`src/rtl/instruction_fetch_unit_if.sv`:
```
// ---------------------------------------------------------------------------
// instruction_fetch_unit_if
//
// Groups the buses of the RV32I fetch stage:
//   imem request   : imem_req_valid / imem_req_ready / imem_addr
//   imem response  : imem_resp_valid / imem_resp_data (in order, no backpressure)
//   decode         : instr_valid / instr_ready / instr / instr_pc
//   redirect       : redirect_valid / redirect_pc (from execute)
//   status         : fetch_misaligned
// Modports:
//   master - the fetch unit itself
//   slave  - memory, decode and execute as seen from the fetch unit
// ---------------------------------------------------------------------------
interface instruction_fetch_unit_if;
  logic        imem_req_valid;
  logic        imem_req_ready;
  logic [31:0] imem_addr;
  logic        imem_resp_valid;
  logic [31:0] imem_resp_data;
  logic        instr_valid;
  logic        instr_ready;
  logic [31:0] instr;
  logic [31:0] instr_pc;
  logic        redirect_valid;
  logic [31:0] redirect_pc;
  logic        fetch_misaligned;

  modport master (
    output imem_req_valid, imem_addr,
    input  imem_req_ready,
    input  imem_resp_valid, imem_resp_data,
    output instr_valid, instr, instr_pc,
    input  instr_ready,
    input  redirect_valid, redirect_pc,
    output fetch_misaligned
  );

  modport slave (
    input  imem_req_valid, imem_addr,
    output imem_req_ready,
    output imem_resp_valid, imem_resp_data,
    input  instr_valid, instr, instr_pc,
    output instr_ready,
    output redirect_valid, redirect_pc,
    input  fetch_misaligned
  );
endinterface

```
`src/rtl/instruction_fetch_unit.sv`:
```
// ---------------------------------------------------------------------------
// instruction_fetch_unit
//
// RV32I fetch stage. Holds the PC, issues word requests to instruction
// memory, tags each request with its PC and buffers returned words in a small
// in-order queue presented to decode with a valid/ready handshake. Redirects
// from execute flush the queue; responses still in flight for the old path
// are counted off and discarded.
//
// Ports:
//   clk  - clock, all state updates on the rising edge
//   rst  - synchronous, active-high reset
//   bus  - instruction_fetch_unit_if.master (imem, decode, redirect, status)
//
// Parameters:
//   RESET_PC - PC loaded on reset
//   IQ_DEPTH - queue entries (power of two, >= 2); also bounds
//              outstanding requests + queued entries
//
// Optional feature (macro IFU_MISALIGN_CHECK_EN):
//   defined   - a redirect with redirect_pc[1:0] != 0 halts fetch and raises
//               fetch_misaligned until reset or the next aligned redirect
//   undefined - redirect_pc[1:0] is forced to 2'b00, fetch_misaligned is 0
// ---------------------------------------------------------------------------
module instruction_fetch_unit #(
  parameter logic [31:0] RESET_PC = 32'h0000_0000,
  parameter int          IQ_DEPTH = 2
) (
  input logic                      clk,
  input logic                      rst,
  instruction_fetch_unit_if.master bus
);

  localparam int AW = $clog2(IQ_DEPTH);
  localparam int CW = $clog2(IQ_DEPTH + 1);

  typedef logic [AW-1:0] ptr_t;
  typedef logic [CW-1:0] cnt_t;
  typedef struct packed {
    logic [31:0] data;
    logic [31:0] pc;
  } iq_entry_t;

  localparam cnt_t         CNT_FULL = cnt_t'(IQ_DEPTH);
  localparam logic [CW:0]  CREDITS  = (CW + 1)'(IQ_DEPTH);

  logic [31:0] pc_q, pc_d;
  cnt_t        outstanding_q, outstanding_d;
  cnt_t        drop_q, drop_d;
  cnt_t        iq_count_q, iq_count_d;
  ptr_t        iq_rd_q, iq_wr_q;
  ptr_t        tag_rd_q, tag_wr_q;
  logic        halted_q, halted_d;
  iq_entry_t   iq_q  [IQ_DEPTH];
  logic [31:0] tag_q [IQ_DEPTH];

  logic        redirect;
  logic [31:0] redirect_target;
  logic        redirect_misaligned;
  logic [CW:0] credits_used;
  logic        req_valid, req_fire;
  logic        resp;
  logic        iq_push, iq_pop;
  logic        instr_valid;

  assign redirect        = bus.redirect_valid;
  assign redirect_target = {bus.redirect_pc[31:2], 2'b00};

`ifdef IFU_MISALIGN_CHECK_EN
  assign redirect_misaligned = bus.redirect_pc[1:0] != 2'b00;
`else
  logic unused_redirect_low;
  assign unused_redirect_low = ^bus.redirect_pc[1:0];
  assign redirect_misaligned = 1'b0;
`endif

  // Requests in flight (including ones that will be dropped) plus queued
  // words may never exceed the queue depth, so a response always has room.
  assign credits_used = {1'b0, outstanding_q} + {1'b0, iq_count_q};
  assign req_valid    = !rst && !redirect && !halted_q && (credits_used < CREDITS);
  assign req_fire     = req_valid && bus.imem_req_ready;

  assign resp        = bus.imem_resp_valid;
  assign iq_push     = resp && (drop_q == '0) && !redirect;
  assign instr_valid = (iq_count_q != '0) && !redirect;
  assign iq_pop      = instr_valid && bus.instr_ready;

  always_comb begin
    // NOTE: every always_comb target gets its default first, so no path can leave it unassigned and infer a latch.
    pc_d          = pc_q;
    outstanding_d = outstanding_q;
    drop_d        = drop_q;
    iq_count_d    = iq_count_q;
    halted_d      = halted_q;

    // Outstanding tracks every request until its response returns,
    // whether that response is kept or discarded.
    if (req_fire && !resp)      outstanding_d = outstanding_q + cnt_t'(1);
    else if (!req_fire && resp) outstanding_d = outstanding_q - cnt_t'(1);

    if (redirect) begin
      pc_d       = redirect_target;
      iq_count_d = '0;
      halted_d   = redirect_misaligned;
      // Everything still in flight after this cycle belongs to the old path;
      // a response arriving right now is discarded directly.
      drop_d     = resp ? outstanding_q - cnt_t'(1) : outstanding_q;
    end else begin
      if (req_fire) pc_d = pc_q + 32'd4;
      if (resp && drop_q != '0) drop_d = drop_q - cnt_t'(1);
      if (iq_push && !iq_pop)      iq_count_d = iq_count_q + cnt_t'(1);
      else if (iq_pop && !iq_push) iq_count_d = iq_count_q - cnt_t'(1);
    end
  end

  always_ff @(posedge clk) begin
    // NOTE: state registers use non-blocking assignments so every flop samples pre-edge values, regardless of statement order.
    if (rst) begin
      pc_q          <= RESET_PC;
      outstanding_q <= '0;
      drop_q        <= '0;
      iq_count_q    <= '0;
      halted_q      <= 1'b0;
      iq_rd_q       <= '0;
      iq_wr_q       <= '0;
      tag_rd_q      <= '0;
      tag_wr_q      <= '0;
      // NOTE: queue storage is reset because its head drives instr/instr_pc directly; the tag storage below never reaches an output unwritten, so it has no reset.
      for (int i = 0; i < IQ_DEPTH; i++) iq_q[i] <= '0;
    end else begin
      pc_q          <= pc_d;
      outstanding_q <= outstanding_d;
      drop_q        <= drop_d;
      iq_count_q    <= iq_count_d;
      halted_q      <= halted_d;

      // The tag FIFO is never flushed: dropped responses still retire their tags.
      if (req_fire) tag_wr_q <= tag_wr_q + ptr_t'(1);
      if (resp)     tag_rd_q <= tag_rd_q + ptr_t'(1);

      if (redirect) begin
        iq_rd_q <= '0;
        iq_wr_q <= '0;
      end else begin
        if (iq_pop) iq_rd_q <= iq_rd_q + ptr_t'(1);
        if (iq_push) begin
          iq_q[iq_wr_q] <= {bus.imem_resp_data, tag_q[tag_rd_q]};
          iq_wr_q       <= iq_wr_q + ptr_t'(1);
        end
      end
    end
  end

  always_ff @(posedge clk) begin
    if (req_fire) tag_q[tag_wr_q] <= pc_q;
  end

  assign bus.imem_req_valid   = req_valid;
  assign bus.imem_addr        = pc_q;
  assign bus.instr_valid      = instr_valid;
  assign bus.instr            = iq_q[iq_rd_q].data;
  assign bus.instr_pc         = iq_q[iq_rd_q].pc;
  assign bus.fetch_misaligned = halted_q;

  // The credit rule makes a push into a full queue impossible.
  assert property (@(posedge clk) disable iff (rst) !(iq_push && iq_count_q == CNT_FULL));

endmodule

```
`src/flat_wrapper.sv`:
```
// flat-port wrapper written by rule: the top's interface ports become plain ports
module instruction_fetch_unit_flat 
#(
  parameter logic [31:0] RESET_PC = 32'h0000_0000,
  parameter int          IQ_DEPTH = 2
)
  (clk, rst, bus_imem_req_valid, bus_imem_addr, bus_imem_req_ready, bus_imem_resp_valid, bus_imem_resp_data, bus_instr_valid, bus_instr, bus_instr_pc, bus_instr_ready, bus_redirect_valid, bus_redirect_pc, bus_fetch_misaligned);
  instruction_fetch_unit_if bus_i ();
  input logic clk;
  input logic rst;
  output wire logic [$bits(bus_i.imem_req_valid)-1:0] bus_imem_req_valid;
  output wire logic [$bits(bus_i.imem_addr)-1:0] bus_imem_addr;
  input wire logic [$bits(bus_i.imem_req_ready)-1:0] bus_imem_req_ready;
  input wire logic [$bits(bus_i.imem_resp_valid)-1:0] bus_imem_resp_valid;
  input wire logic [$bits(bus_i.imem_resp_data)-1:0] bus_imem_resp_data;
  output wire logic [$bits(bus_i.instr_valid)-1:0] bus_instr_valid;
  output wire logic [$bits(bus_i.instr)-1:0] bus_instr;
  output wire logic [$bits(bus_i.instr_pc)-1:0] bus_instr_pc;
  input wire logic [$bits(bus_i.instr_ready)-1:0] bus_instr_ready;
  input wire logic [$bits(bus_i.redirect_valid)-1:0] bus_redirect_valid;
  input wire logic [$bits(bus_i.redirect_pc)-1:0] bus_redirect_pc;
  output wire logic [$bits(bus_i.fetch_misaligned)-1:0] bus_fetch_misaligned;
  assign bus_imem_req_valid = bus_i.imem_req_valid;
  assign bus_imem_addr = bus_i.imem_addr;
  assign bus_i.imem_req_ready = bus_imem_req_ready;
  assign bus_i.imem_resp_valid = bus_imem_resp_valid;
  assign bus_i.imem_resp_data = bus_imem_resp_data;
  assign bus_instr_valid = bus_i.instr_valid;
  assign bus_instr = bus_i.instr;
  assign bus_instr_pc = bus_i.instr_pc;
  assign bus_i.instr_ready = bus_instr_ready;
  assign bus_i.redirect_valid = bus_redirect_valid;
  assign bus_i.redirect_pc = bus_redirect_pc;
  assign bus_fetch_misaligned = bus_i.fetch_misaligned;
  instruction_fetch_unit #(.RESET_PC(RESET_PC), .IQ_DEPTH(IQ_DEPTH)) u_core (.clk(clk), .rst(rst), .bus(bus_i));
endmodule
```
`config.mk`:
```
export PLATFORM = ihp-sg13g2
export DESIGN_NAME = instruction_fetch_unit_flat
export DESIGN_NICKNAME = d
export VERILOG_FILES = /design/src/rtl/instruction_fetch_unit_if.sv /design/src/rtl/instruction_fetch_unit.sv /design/src/flat_wrapper.sv
export SDC_FILE = /design/constraint.sdc
export NUM_CORES = 1
export LEC_CHECK = 0
export BUFFER_PORTS_ARGS = -buffer_cell sg13g2_buf_2
export CAP_MARGIN = 40
export CORE_ASPECT_RATIO = 0.6
export CORE_UTILIZATION = 57
export DETAILED_ROUTE_END_ITERATION = 10
export MAX_ROUTING_LAYER = Metal4
export PLACE_DENSITY = 0.84
export REMOVE_ABC_BUFFERS = 1
export SLEW_MARGIN = 10
export SYNTH_ARGS = -nofsm -noshare
export SYNTH_HDL_FRONTEND = slang
export SYNTH_SLANG_ARGS = --single-unit
```
`constraint.sdc`:
```
create_clock -name clk -period 1.61 [get_ports clk]
set_input_delay 0.161 -clock clk [delete_from_list [all_inputs] [get_ports clk]]
set_output_delay 0.161 -clock clk [all_outputs]
set_load 0.05 [all_outputs]
```
# Word-level counts from Yosys, hierarchy flattened
# Memories as Yosys holds them, arrays and structs flattened. A register that Yosys moved wholly into a read port is not among the register bits.
# Cells that the tools add are included.
[word_totals] ff_bits=42 mem_bits_rw=192 in_bits=70 output_inout_bits=99 word_cells=74 n_memories=2
[op_classes] addsub=11 magnitude_cmp=1 mux=24 n_reduce_logical=27
[mem_list] name="u_core.iq_q" depth=2 word_bits=64 rd=1 rd_clocked_by_memory_dff=1 write_ports=2 line="instruction_fetch_unit.sv:54" text="iq_entry_t iq_q [IQ_DEPTH];"
[mem_list] name="u_core.tag_q" depth=2 word_bits=32 rd=1 rd_clocked_by_memory_dff=1 write_ports=1 line="instruction_fetch_unit.sv:55" text="logic [31:0] tag_q [IQ_DEPTH];"
[ops] cell="two-way mux 32 bit" count=2
[ops] cell="two-way mux 64 bit" count=1
[ops] cell="OR reduction 64 bit" count=1
[ops] cell="adder 32 x 3 -> 32 bit (second input constant)" count=1
[ops] cell="two-way mux 1 bit" count=14
[ops] cell="two-way mux 2 bit" count=7
[ops] cell="logical AND 1 bit" count=12
[ops] cell="nonzero test 2 bit" count=6
[ops] cell="zero test 1 bit" count=6
[ops] cell="subtractor 2 x 1 -> 2 bit (second input constant)" count=3
[ops] cell="adder 1 bit (second input constant)" count=4
[ops] cell="adder 2 x 1 -> 2 bit (second input constant)" count=2
[ops] cell="adder 2 x 2 -> 3 bit" count=1
[ops] cell="less-than comparator 3 x 2 -> 1 bit (second input constant)" count=1
[ops] cell="zero test 2 bit" count=1
[ops] cell="OR reduction 2 bit" count=1

# Logic depth before layout (Yosys ltp)
# Gate-level depths: netlist (run 1).
[depth] ltp_word=9 ltp_mapped=8

# Least setup slack after synthesis (run 1)
# Ideal clock, no wire load.
[synth_path] path_kind="reg2reg" start="register u_core.pc_q[4] (netlist: u_core.bus.imem_addr[4])" end="register u_core.pc_q[17] (netlist: u_core.bus.imem_addr[17])" arrival_time_ps=1352 t_required_ps=1483 path_slack_ps=131 stages_incl_launch_ff=9 path_buffers=3 synth_period_minus_slack_ps=1479 cell_sequence="dfrbpq_1 buf_4 nand3_1 buf_2 or4_1 buf_1 nor3_1 mux2_1 a21oi_1"
[synth_via] elab_chain_cells=3
[synth_lines] element="start, declared" line="instruction_fetch_unit.sv:47" text="logic [31:0] pc_q, pc_d;"
[synth_lines] element="start signal, assigned" line="instruction_fetch_unit.sv:131" text="pc_q <= pc_d;"
[synth_lines] element="adder 32 x 3 -> 32 bit" line="instruction_fetch_unit.sv:109" text="if (req_fire) pc_d = pc_q + 32'd4;"
[synth_lines] element="two-way mux 32 bit" line="instruction_fetch_unit.sv:109"
[synth_lines] element="two-way mux 32 bit" line="instruction_fetch_unit.sv:101" text="if (redirect) begin"
# No other way between the ends. The select of a mux whose other input is x is not followed.
# A chain may end at the register's enable or synchronous reset.

# Final worst setup path (run 1)
[layout_path] start="register u_core.pc_q[11] (netlist: u_core.bus.imem_addr[11])" end="register u_core.pc_q[31] (netlist: u_core.bus.imem_addr[31])"
# Same word-level chain as after synthesis.

==> impl_metrics.py, run 1 <==
metrics = {
    "run_status": {
        "outcome": "complete, no violations",
    },
    "floorplanning": {
        "die-width_um": 278,
        "fp.dieArea_um2": 50300,
        "tap_cells": 0,
        "row_count": 38,
        "die_h_um": 181,
        "core_um2": 34900,
        "io_pins": 169,
        "initial_core_util": 0.580,
    },
    "sta": {
        "fin_crit_sh": 0.946,
        "clock.fmax_mhz": 657,
        "relSlewSlack": 0.869,
        "setup_viol": 0,
        "clock_skew_ns": 0.0137,
        "holdWs_ns": 0.0429,
        "worst_pin_slew_ns": 0.327,
        "fin_crit_ns": 1.52,
        "hold_viol": 0,
        "drv_fanout": 0,
        "rsz0062_at_grt": "no",
        "drv_slew": 0,
    },
    "flow_run": {
        "maxCapViolCount": 0,
    },
    "worst_hold_path": {
        "holdCritStartpoint": "bus_imem_resp_data[10]",
        "hold_depth": 3,
        "hold_class": "input pin to flip-flop",
    },
    "cts": {
        "holdBufCountCts": 0,
        "cts_root_buffer": "buf_8",
        "cts_tree": "done",
        "clk_latency_ns": 0.29,
        "cts_made_buffers": 38,
        "cts_num_sinks": 226,
        "ctsHtreeMaxLevel": 3,
        "clk_pin_slew_ns": 0.03,
        "cts_buffer_depth": 3,
    },
    "synth": {
        "synth-simple-area-share": 0.175,
        "yosysWarnings": 1,
        "ys_ff_latch": 226,
        "ys.flop_type": "dfrbpq_1",
        "synth_compound_area_frac": 0.0830,
        "synthXorXnorAreaFrac": 0.00790,
        "syn_area_per_cell_um2": 17.8,
        "ys_seq_area_frac": 0.547,
        "netlist_area_um2": 20200,
        "synthDistinctLibCells": 33,
        "synth_comb_area_leader": "simple AND/OR/NAND/NOR gates",
        "synth_cells": 1133,
        "synth_mux_area_frac": 0.138,
    },
    "grt": {
        "grt_max_degree": 9,
        "grt.overflow.total": 0,
        "grt_usage": 0.148,
        "antenna_found_initial": 0,
        "grt_pass1_vias": 9413,
        "grt_pass1_wl_mm": 64.9,
    },
    "final_layout": {
        "finalNonFillerCells": 1596,
        "fin_nets": 1664,
        "final_area_um2": 25300,
        "area_growth_pct": 25.1,
        "fill_cells": 1550,
        "antennaDiodeCount": 0,
        "drive_above_1_share": 0.150,
    },
    "power": {
        "ir_drop_mv": 13.5,
        "internal_power_mw": 12.0,
        "p_per_area_nw_per_um2": 576,
        "clkPwrFrac": 0.348,
        "comb_power_share": 0.086,
        "p_seq_frac": 0.566,
        "power.switching_mw": 2.61,
        "power_leakage_nw": 764,
        "p_sw_frac": 0.179,
    },
    "worst_setup_path": {
        "crit_arrival_ns": 1.68,
        "ff2ff_path_depth": 5,
        "start_kind": "flip-flop",
        "crit_type": "flip-flop to flip-flop",
        "r2r_start": "u_core.bus.imem_addr[11]",
        "worstPathRequired_ns": 1.77,
        "crit_start": "u_core.bus.imem_addr[11]",
        "crit_fanout": 8,
        "endpoint_kind": "flip-flop",
    },
    "placed_design": {
        "placed_area_um2": 23600,
        "dp_cells": 1554,
        "dp_hpwl_mm": 32.3,
        "gp_congestion": 0.634,
        "io_buffer_count": 161,
    },
    "route": {
        "ant_nets": 0,
        "wire_per_inst_um": 26.0,
        "num_vias": 8854,
        "wl_mm": 41.5,
        "dr.first_iter.drc_count": 485,
        "drc": 0,
        "firstDrtPassIters": 4,
        "via_per_inst": 5.55,
    },
}
## stage by stage
| stage | power [mW] | setup TNS, ns | utilization | setup slack, ns |
|---|---|---|---|---|
| final | 14.6 | 0 | 0.725 | 0.0871 |
| after floorplan | 9.09 | -263.13 | - | -3.03 |
| after detailed placement | 9.54 | 0 | 0.676 | 0.0200 |
| after CTS | 14.6 | 0 | 0.725 | 0.00327 |
| after global routing | 14.9 | 0 | 0.725 | 0.00121 |
| after global placement | 9.49 | 0 | 0.676 | 0.136 |
## sequential cells by signal, indices dropped and copies added (netlist names), named ones only
| register | count |
|---|---|
| u_core.iq_wr_q | 1 |
| u_core.iq_count_q | 2 |
| u_core.iq_rd_q | 1 |
| u_core.tag_q | 60 |
| u_core.tag_wr_q | 1 |
| u_core.outstanding_q | 2 |
| u_core.bus.imem_addr | 30 |
| u_core.drop_q | 2 |
| u_core.tag_rd_q | 1 |
| u_core.iq_q | 124 |
## power groups by stage
stage	Clock (mW)	Sequential, mW	Combinational [mW]
6_report	5.07	8.25	1.26
5_1_grt	5.30	8.27	1.37
4_1_cts	5.10	8.25	1.24
3_5_place_dp	0	8.30	1.23
3_3_place_gp	0	8.29	1.21
2_1_floorplan	0	8.34	0.751
## layout make-up
class / count / area [um^2] / share of cell area
clock buffer: 42 / 1710 / 0.0675
multi-input combinational: 784 / 8160 / 0.322
inverter: 11 / 59.9 / 0.00237
sequential: 226 / 11100 / 0.438
timing repair buffer: 302 / 2630 / 0.104
tie: 231 / 1680 / 0.0663
## logic make-up (layout without fill, tap and decap cells)
group,Yosys count,count (layout)
DFF,226,226
AOI/OAI and AO/OA,180,180
xor gates and xnor gates,11,11
and+or+nand+nor,440,440
other,2,231
muxes,153,153
buffers and inverters,121,355
## synth_stat cells (2+ instances only)
master	instances	area (um^2)
inv_1	11	59.9
and2_1	9	81.6
mux2_2	3	59.9
a21oi_2	2	29.0
dfrbpq_1	226	11100
nand3_1	12	109
nor4_2	2	43.5
nand2b_1	14	127
nor2b_1	11	99.8
xnor2_1	9	131
nor4_1	6	65.3
nand4_1	10	109
buf_4	5	72.6
or3_1	2	25.4
buf_8	2	47.2
nor3_1	44	399
nand2_1	224	1630
nor2_1	90	653
or2_1	6	54.4
and3_1	4	50.8
buf_2	34	308
a22oi_1	13	141
buf_1	69	501
xor2_1	2	29.0
a221oi_1	2	29.0
mux2_1	150	2720
and4_1	4	58.1
a21oi_1	67	608
o21ai_1	96	871
## metal layers
metal | global-route usage | wire, um | part of all wire
Metal4 | 0.000681 | 811 | 0.020
Metal5 | - | 0 | 0
Metal2 | 0.269 | 22700 | 0.55
Metal3 | 0.170 | 17900 | 0.43
## layout by cell type, fill, tap and decap left out, drive strengths merged, types with 13 or more instances in the layout
master / n
nand2: 224
a21oi: 69
a22oi: 13
tiehi: 226
nor2: 90
nor3: 44
dfrbpq: 226
mux2: 153
nand2b: 14
o21ai: 96
buf: 344
## final timing paths
path	endpoint	slack (ns)
max	u_core.bus.imem_addr[31]	0.09
min	u_core.iq_q[1][42]	0.04
max reg2reg	u_core.bus.imem_addr[31]	0.09
min reg2reg	u_core.tag_q[1][25]	0.29
## worst max-delay path, stage by stage (launching register included)
cell and delay (ns):
dfrbpq_1 0.26, nand4_1 0.26, or4_2 0.39, nor4_1 0.24
xnor2_1 0.15, a21oi_1 0.09
## repair_timing
item / 4_1_cts / 5_1_grt
setup buffers: 0 / 0
endpoints found under the hold margin: 0 / 0
endpoints found under the setup margin: 0 / 12
gates resized for setup: 0 / 5
No activity file was read; power rests on OpenSTA's default activity.
==> run 2: changes to the inputs <==
--- a/config.mk
+++ b/config.mk
@@ -8,10 +8,11 @@
 export BUFFER_PORTS_ARGS = -buffer_cell sg13g2_buf_2
 export CAP_MARGIN = 40
 export CORE_ASPECT_RATIO = 0.6
-export CORE_UTILIZATION = 57
+export CORE_UTILIZATION = 59
+export CTS_BUF_LIST = sg13g2_buf_8
 export DETAILED_ROUTE_END_ITERATION = 10
 export MAX_ROUTING_LAYER = Metal4
-export PLACE_DENSITY = 0.84
+export PLACE_DENSITY = 0.86
 export REMOVE_ABC_BUFFERS = 1
 export SLEW_MARGIN = 10
 export SYNTH_ARGS = -nofsm -noshare
==> run 2 against run 1 <==
- total power down 12%
- hold slack improved by 0.0068 ns
- critical endpoint is now u_core.bus.imem_addr[30]
- sequential share of layout area up 1.3 points
- fmax is 1.7% higher
- via count decreased by 2.4%
- setup slack improved by 0.025 ns
- global-route usage decreased by 0.13 points
- combinational power about the same
- final cell count unchanged
- first-iteration DRC count decreased by 21%
- non-clock buffer count unchanged
==> impl_metrics.py, run 2 (synthesized netlist as in run 1, its figures left out) <==
metrics = {
    "run_status": {
        "outcome": "complete, no violations",
    },
    "cts": {
        "cts_buffer_depth": 3,
        "holdBufCountCts": 0,
        "cts_num_sinks": 226,
        "cts_resized": 0,
        "ctsHtreeMaxLevel": 3,
        "cts_root_buffer": "buf_8",
        "cts_tree": "done",
        "clk_pin_slew_ns": 0.03,
        "clk_latency_ns": 0.27,
        "cts_setup_buffers": 0,
        "cts_made_buffers": 38,
    },
    "sta": {
        "hold_viol": 0,
        "setup_viol": 0,
        "worst_pin_slew_ns": 0.300,
        "fin_crit_ns": 1.50,
        "clock.fmax_mhz": 668,
        "rsz0062_at_grt": "no",
        "relSlewSlack": 0.880,
        "drv_slew": 0,
        "clock_skew_ns": 0.0114,
        "drv_fanout": 0,
        "fin_crit_sh": 0.930,
    },
    "worst_setup_path": {
        "slowest_stage": "or4_1",
        "start_kind": "flip-flop",
        "cp_slowest_stage_delay_ns": 0.29,
        "crit_fanout": 8,
        "crit_type": "flip-flop to flip-flop",
        "worstPathRequired_ns": 1.75,
        "crit_arrival_ns": 1.64,
        "endpoint_kind": "flip-flop",
        "worstPathCellList": "nand4_1 > or4_1 > buf_1 > nor3_1 > mux2_1 > a21oi_1",
    },
    "route": {
        "ant_nets": 0,
        "num_vias": 8638,
        "firstDrtPassIters": 4,
        "wl_mm": 39.5,
        "dr.first_iter.drc_count": 385,
        "via_per_inst": 5.41,
        "wire_per_inst_um": 24.8,
        "drc": 0,
    },
    "final_layout": {
        "seq_area_um2": 11100,
        "drive_above_1_share": 0.153,
        "area_growth_pct": 21.6,
        "largest_register": "u_core.iq_q",
        "fin_nets": 1664,
        "mostFrequentLayoutCells": "226 x dfrbpq_1, 226 x tiehi, 224 x nand2_1",
        "fill_cells": 1497,
        "final_util": 0.737,
        "antennaDiodeCount": 0,
        "multi_input_area_um2": 8150,
        "largest_register_ffs": 124,
    },
    "worst_hold_path": {
        "hold_class": "input pin to flip-flop",
    },
    "floorplanning": {
        "initial_core_util": 0.606,
        "tap_cells": 0,
        "die-width_um": 274,
        "row_count": 37,
        "io_pins": 169,
        "fp.dieArea_um2": 48900,
        "core_um2": 33400,
        "die_h_um": 178,
    },
    "power": {
        "fin_total_pwr_mw": 12.8,
        "power_leakage_nw": 688,
        "ir_drop_mv": 11.1,
        "p_per_area_nw_per_um2": 521,
    },
    "grt": {
        "grt_max_degree": 9,
        "grt_usage": 0.147,
        "antenna_found_initial": 0,
        "grt_pass1_vias": 9130,
        "grt.overflow.total": 0,
        "grt_pass1_wl_mm": 61.8,
    },
    "placed_design": {
        "io_buffer_count": 161,
        "dp_hpwl_mm": 31.5,
        "gp_congestion": 0.620,
    },
    "flow_run": {
        "maxCapViolCount": 0,
    },
}
-- run 2: cell count changes in the layout (fill, tap and decap cells not counted), sizes merged --
cell / change
buf: -1
inv: +1
-- run 2: metrics by stage --
| stage | setup slack (ns) | instances | TNS [ns] | cell area [um^2] | hold slack (ns) |
|---|---|---|---|---|---|
| after CTS | 0.138 | 1596 | 0 | 24600 | 0.0315 |
| after detailed placement | 0.101 | 1554 | 0 | 23600 | 0.276 |
| final | 0.112 | 1596 | 0 | 24600 | 0.0498 |
| after global routing | 0.00859 | 1596 | 0 | 24600 | 0.0291 |
| after global placement | 0.163 | 1554 | 0 | 23600 | 0.272 |
| after floorplan | -3.03 | 1252 | -263.13 | 21000 | 0.211 |
-- run 2: routing by layer --
| metal | wire, um | vias up | part of all wire | global-route usage |
|---|---|---|---|---|
| Metal5 | 0 | - | 0 | - |
| Metal4 | 708 | 0 | 0.018 | 0.00109 |
| Metal3 | 17400 | 106 | 0.44 | 0.169 |
| Metal2 | 21400 | 3843 | 0.54 | 0.264 |
| Metal1 | - | 4689 | - | - |
-- run 2: cell type report --
class	instances	share of cell area
Clock buffer	41	0.0393
Sequential cell	226	0.450
Multi-Input combinational cell	784	0.331
Clock inverter	1	0.000738
Tie cell	231	0.0682
Inverter	11	0.00244
Timing Repair Buffer	302	0.108
-- run 2: worst paths after layout --
check	from	endpoint	slack (ns)	depth (start not counted)
max reg2reg	u_core.bus.imem_addr[10]	u_core.bus.imem_addr[30]	0.11	6
max	u_core.bus.imem_addr[10]	u_core.bus.imem_addr[30]	0.11	6
min	bus_imem_resp_data[9]	u_core.iq_q[1][41]	0.05	3
min reg2reg	u_core.tag_q[0][25]	u_core.tag_q[0][25]	0.29	2
-- run 2: worst max-delay path, delay by kind of cell (launching register included) --
family                 cells  cell delay (ns)
buffers and inverters      1             0.17
and+or+nand+nor            3             0.67
DFF                        1             0.27
muxes                      1             0.20
AOI/OAI and AO/OA          1             0.07
-- run 2: where the power goes --
part	internal, mW	switching [mW]
clock	1.89	1.43
sequential	8.07	0.157
combinational	0.497	0.758
total	10.5	2.35
==> run 3: changes to the inputs <==
--- a/config.mk
+++ b/config.mk
@@ -11,7 +11,7 @@
 export CORE_UTILIZATION = 59
 export CTS_BUF_LIST = sg13g2_buf_8
 export DETAILED_ROUTE_END_ITERATION = 10
-export MAX_ROUTING_LAYER = Metal4
+export HOLD_SLACK_MARGIN = 0.02
 export PLACE_DENSITY = 0.86
 export REMOVE_ABC_BUFFERS = 1
 export SLEW_MARGIN = 10
==> run 3 against run 2 <==
- wire length about the same
- non-clock buffer count unchanged
- first-iteration DRC count shrank 1.6%
- final cell count did not move
- critical path type unchanged
- core utilization unchanged
- combinational power hardly changed
- cell area unchanged
- clock-buffer cell count unchanged
- total power about the same
==> impl_metrics.py, run 3 (synthesized netlist as in run 1, its figures left out) <==
metrics = {
    "cts": {
        "cts_root_buffer": "buf_8",
        "clk_pin_slew_ns": 0.03,
        "cts_num_sinks": 226,
        "ctsHtreeMaxLevel": 3,
        "cts_resized": 0,
        "clk_latency_ns": 0.27,
        "cts_buffer_depth": 3,
        "cts_tree": "done",
        "cts_made_buffers": 38,
        "cts_setup_buffers": 0,
        "holdBufCountCts": 0,
    },
    "route": {
        "drt-metal2-wl_mm": 21.6,
        "metal3_length_mm": 17.4,
        "num_vias": 8640,
        "dr_wl_metal4_um": 628,
        "wl_mm": 39.6,
        "via_per_inst": 5.41,
        "drc": 0,
        "ant_nets": 0,
        "wire_per_inst_um": 24.8,
        "dr.first_iter.drc_count": 379,
        "firstDrtPassIters": 5,
    },
    "power": {
        "ir_drop_mv": 11.0,
        "fin_total_pwr_mw": 12.8,
        "power_leakage_nw": 688,
        "p_per_area_nw_per_um2": 521,
    },
    "floorplanning": {
        "tap_cells": 0,
        "row_count": 37,
        "die_h_um": 178,
        "core_um2": 33400,
        "io_pins": 169,
        "initial_core_util": 0.606,
        "fp.dieArea_um2": 48900,
        "die-width_um": 274,
    },
    "sta": {
        "setup_viol": 0,
        "relSlewSlack": 0.883,
        "hold_viol": 0,
        "drv_slew": 0,
        "fin_tns_setup_ns": 0,
        "clock.fmax_mhz": 664,
        "fin_crit_sh": 0.936,
        "worst_slack_ns": 0.103,
        "worst_pin_slew_ns": 0.294,
        "holdWs_ns": 0.0507,
        "rsz0062_at_grt": "no",
        "fin_crit_ns": 1.51,
        "clock_skew_ns": 0.0110,
        "drv_fanout": 0,
    },
    "final_layout": {
        "drive_above_1_share": 0.153,
        "fin_nets": 1664,
        "area_growth_pct": 21.6,
        "largest_register_ffs": 124,
        "mostFrequentLayoutCells": "226 x dfrbpq_1, 226 x tiehi, 224 x nand2_1",
        "largest_register": "u_core.iq_q",
        "finalNonFillerCells": 1596,
        "antennaDiodeCount": 0,
        "final_util": 0.737,
        "final_area_um2": 24600,
    },
    "worst_setup_path": {
        "worstPathCellList": "nand4_1 > or4_1 > buf_1 > nor3_1 > mux2_1 > a21oi_1",
        "cp_slowest_stage_delay_ns": 0.29,
        "crit_type": "flip-flop to flip-flop",
        "start_kind": "flip-flop",
        "worstPathRequired_ns": 1.75,
        "crit_start": "u_core.bus.imem_addr[10]",
        "slowest_stage": "or4_1",
        "endpoint_kind": "flip-flop",
        "crit_arrival_ns": 1.65,
        "r2r_start": "u_core.bus.imem_addr[10]",
        "crit_fanout": 8,
    },
    "grt": {
        "grt_max_degree": 9,
        "grt_pass1_vias": 9045,
        "antenna_found_initial": 0,
        "grt_pass1_wl_mm": 61.6,
        "grt_usage": 0.105,
        "grt.overflow.total": 0,
    },
    "run_status": {
        "outcome": "complete, no violations",
    },
    "worst_hold_path": {
        "holdCritStartpoint": "bus_imem_resp_data[9]",
        "hold_class": "input pin to flip-flop",
    },
    "placed_design": {
        "dp_cells": 1554,
        "dp_slack_ns": 0.101,
        "dp_hpwl_mm": 31.5,
        "io_buffer_count": 161,
        "gp_congestion": 0.501,
        "placed_area_um2": 23600,
    },
    "flow_run": {
        "maxCapViolCount": 0,
    },
}
==> run 3: layer usage <==
layer   vias to the layer above  track usage  share of wire
Metal5                        -            0        0.00010
Metal4                        2      0.00109          0.016
Metal3                      114        0.169           0.44
Metal2                     3833        0.264           0.54
Metal1                     4691            -              -
==> run 3: power by group <==
group	total (mW)	switching [mW]	internal, mW
Sequential	8.23	0.157	8.07
Clock	3.32	1.43	1.89
Combinational	1.26	0.759	0.497
Total	12.8	2.35	10.5
==> run 3: worst paths after layout <==
kind,to,slack [ns],cells after the start
setup / recovery,u_core.bus.imem_addr[30],0.10,6
hold / removal,u_core.iq_q[1][41],0.05,3
setup reg to reg,u_core.bus.imem_addr[30],0.10,6
hold reg to reg,u_core.tag_q[0][25],0.29,2
==> run 3: worst max-delay path: cells and delay by family (launching register included) <==
family / cells / cell delay (ns)
AOI/OAI and AO/OA: 1 / 0.07
buffers and inverters: 1 / 0.17
DFF: 1 / 0.27
muxes: 1 / 0.20
and+or+nand+nor: 3 / 0.67
==> run 3: final cells by class <==
type | count | area [um^2]
multi-input combinational | 784 | 8150
clock inverter | 1 | 18.1
fill | 1497 | 8780
clock buffer | 41 | 967
timing repair buffer | 302 | 2650
inverter | 11 | 59.9
tie | 231 | 1680
sequential | 226 | 11100
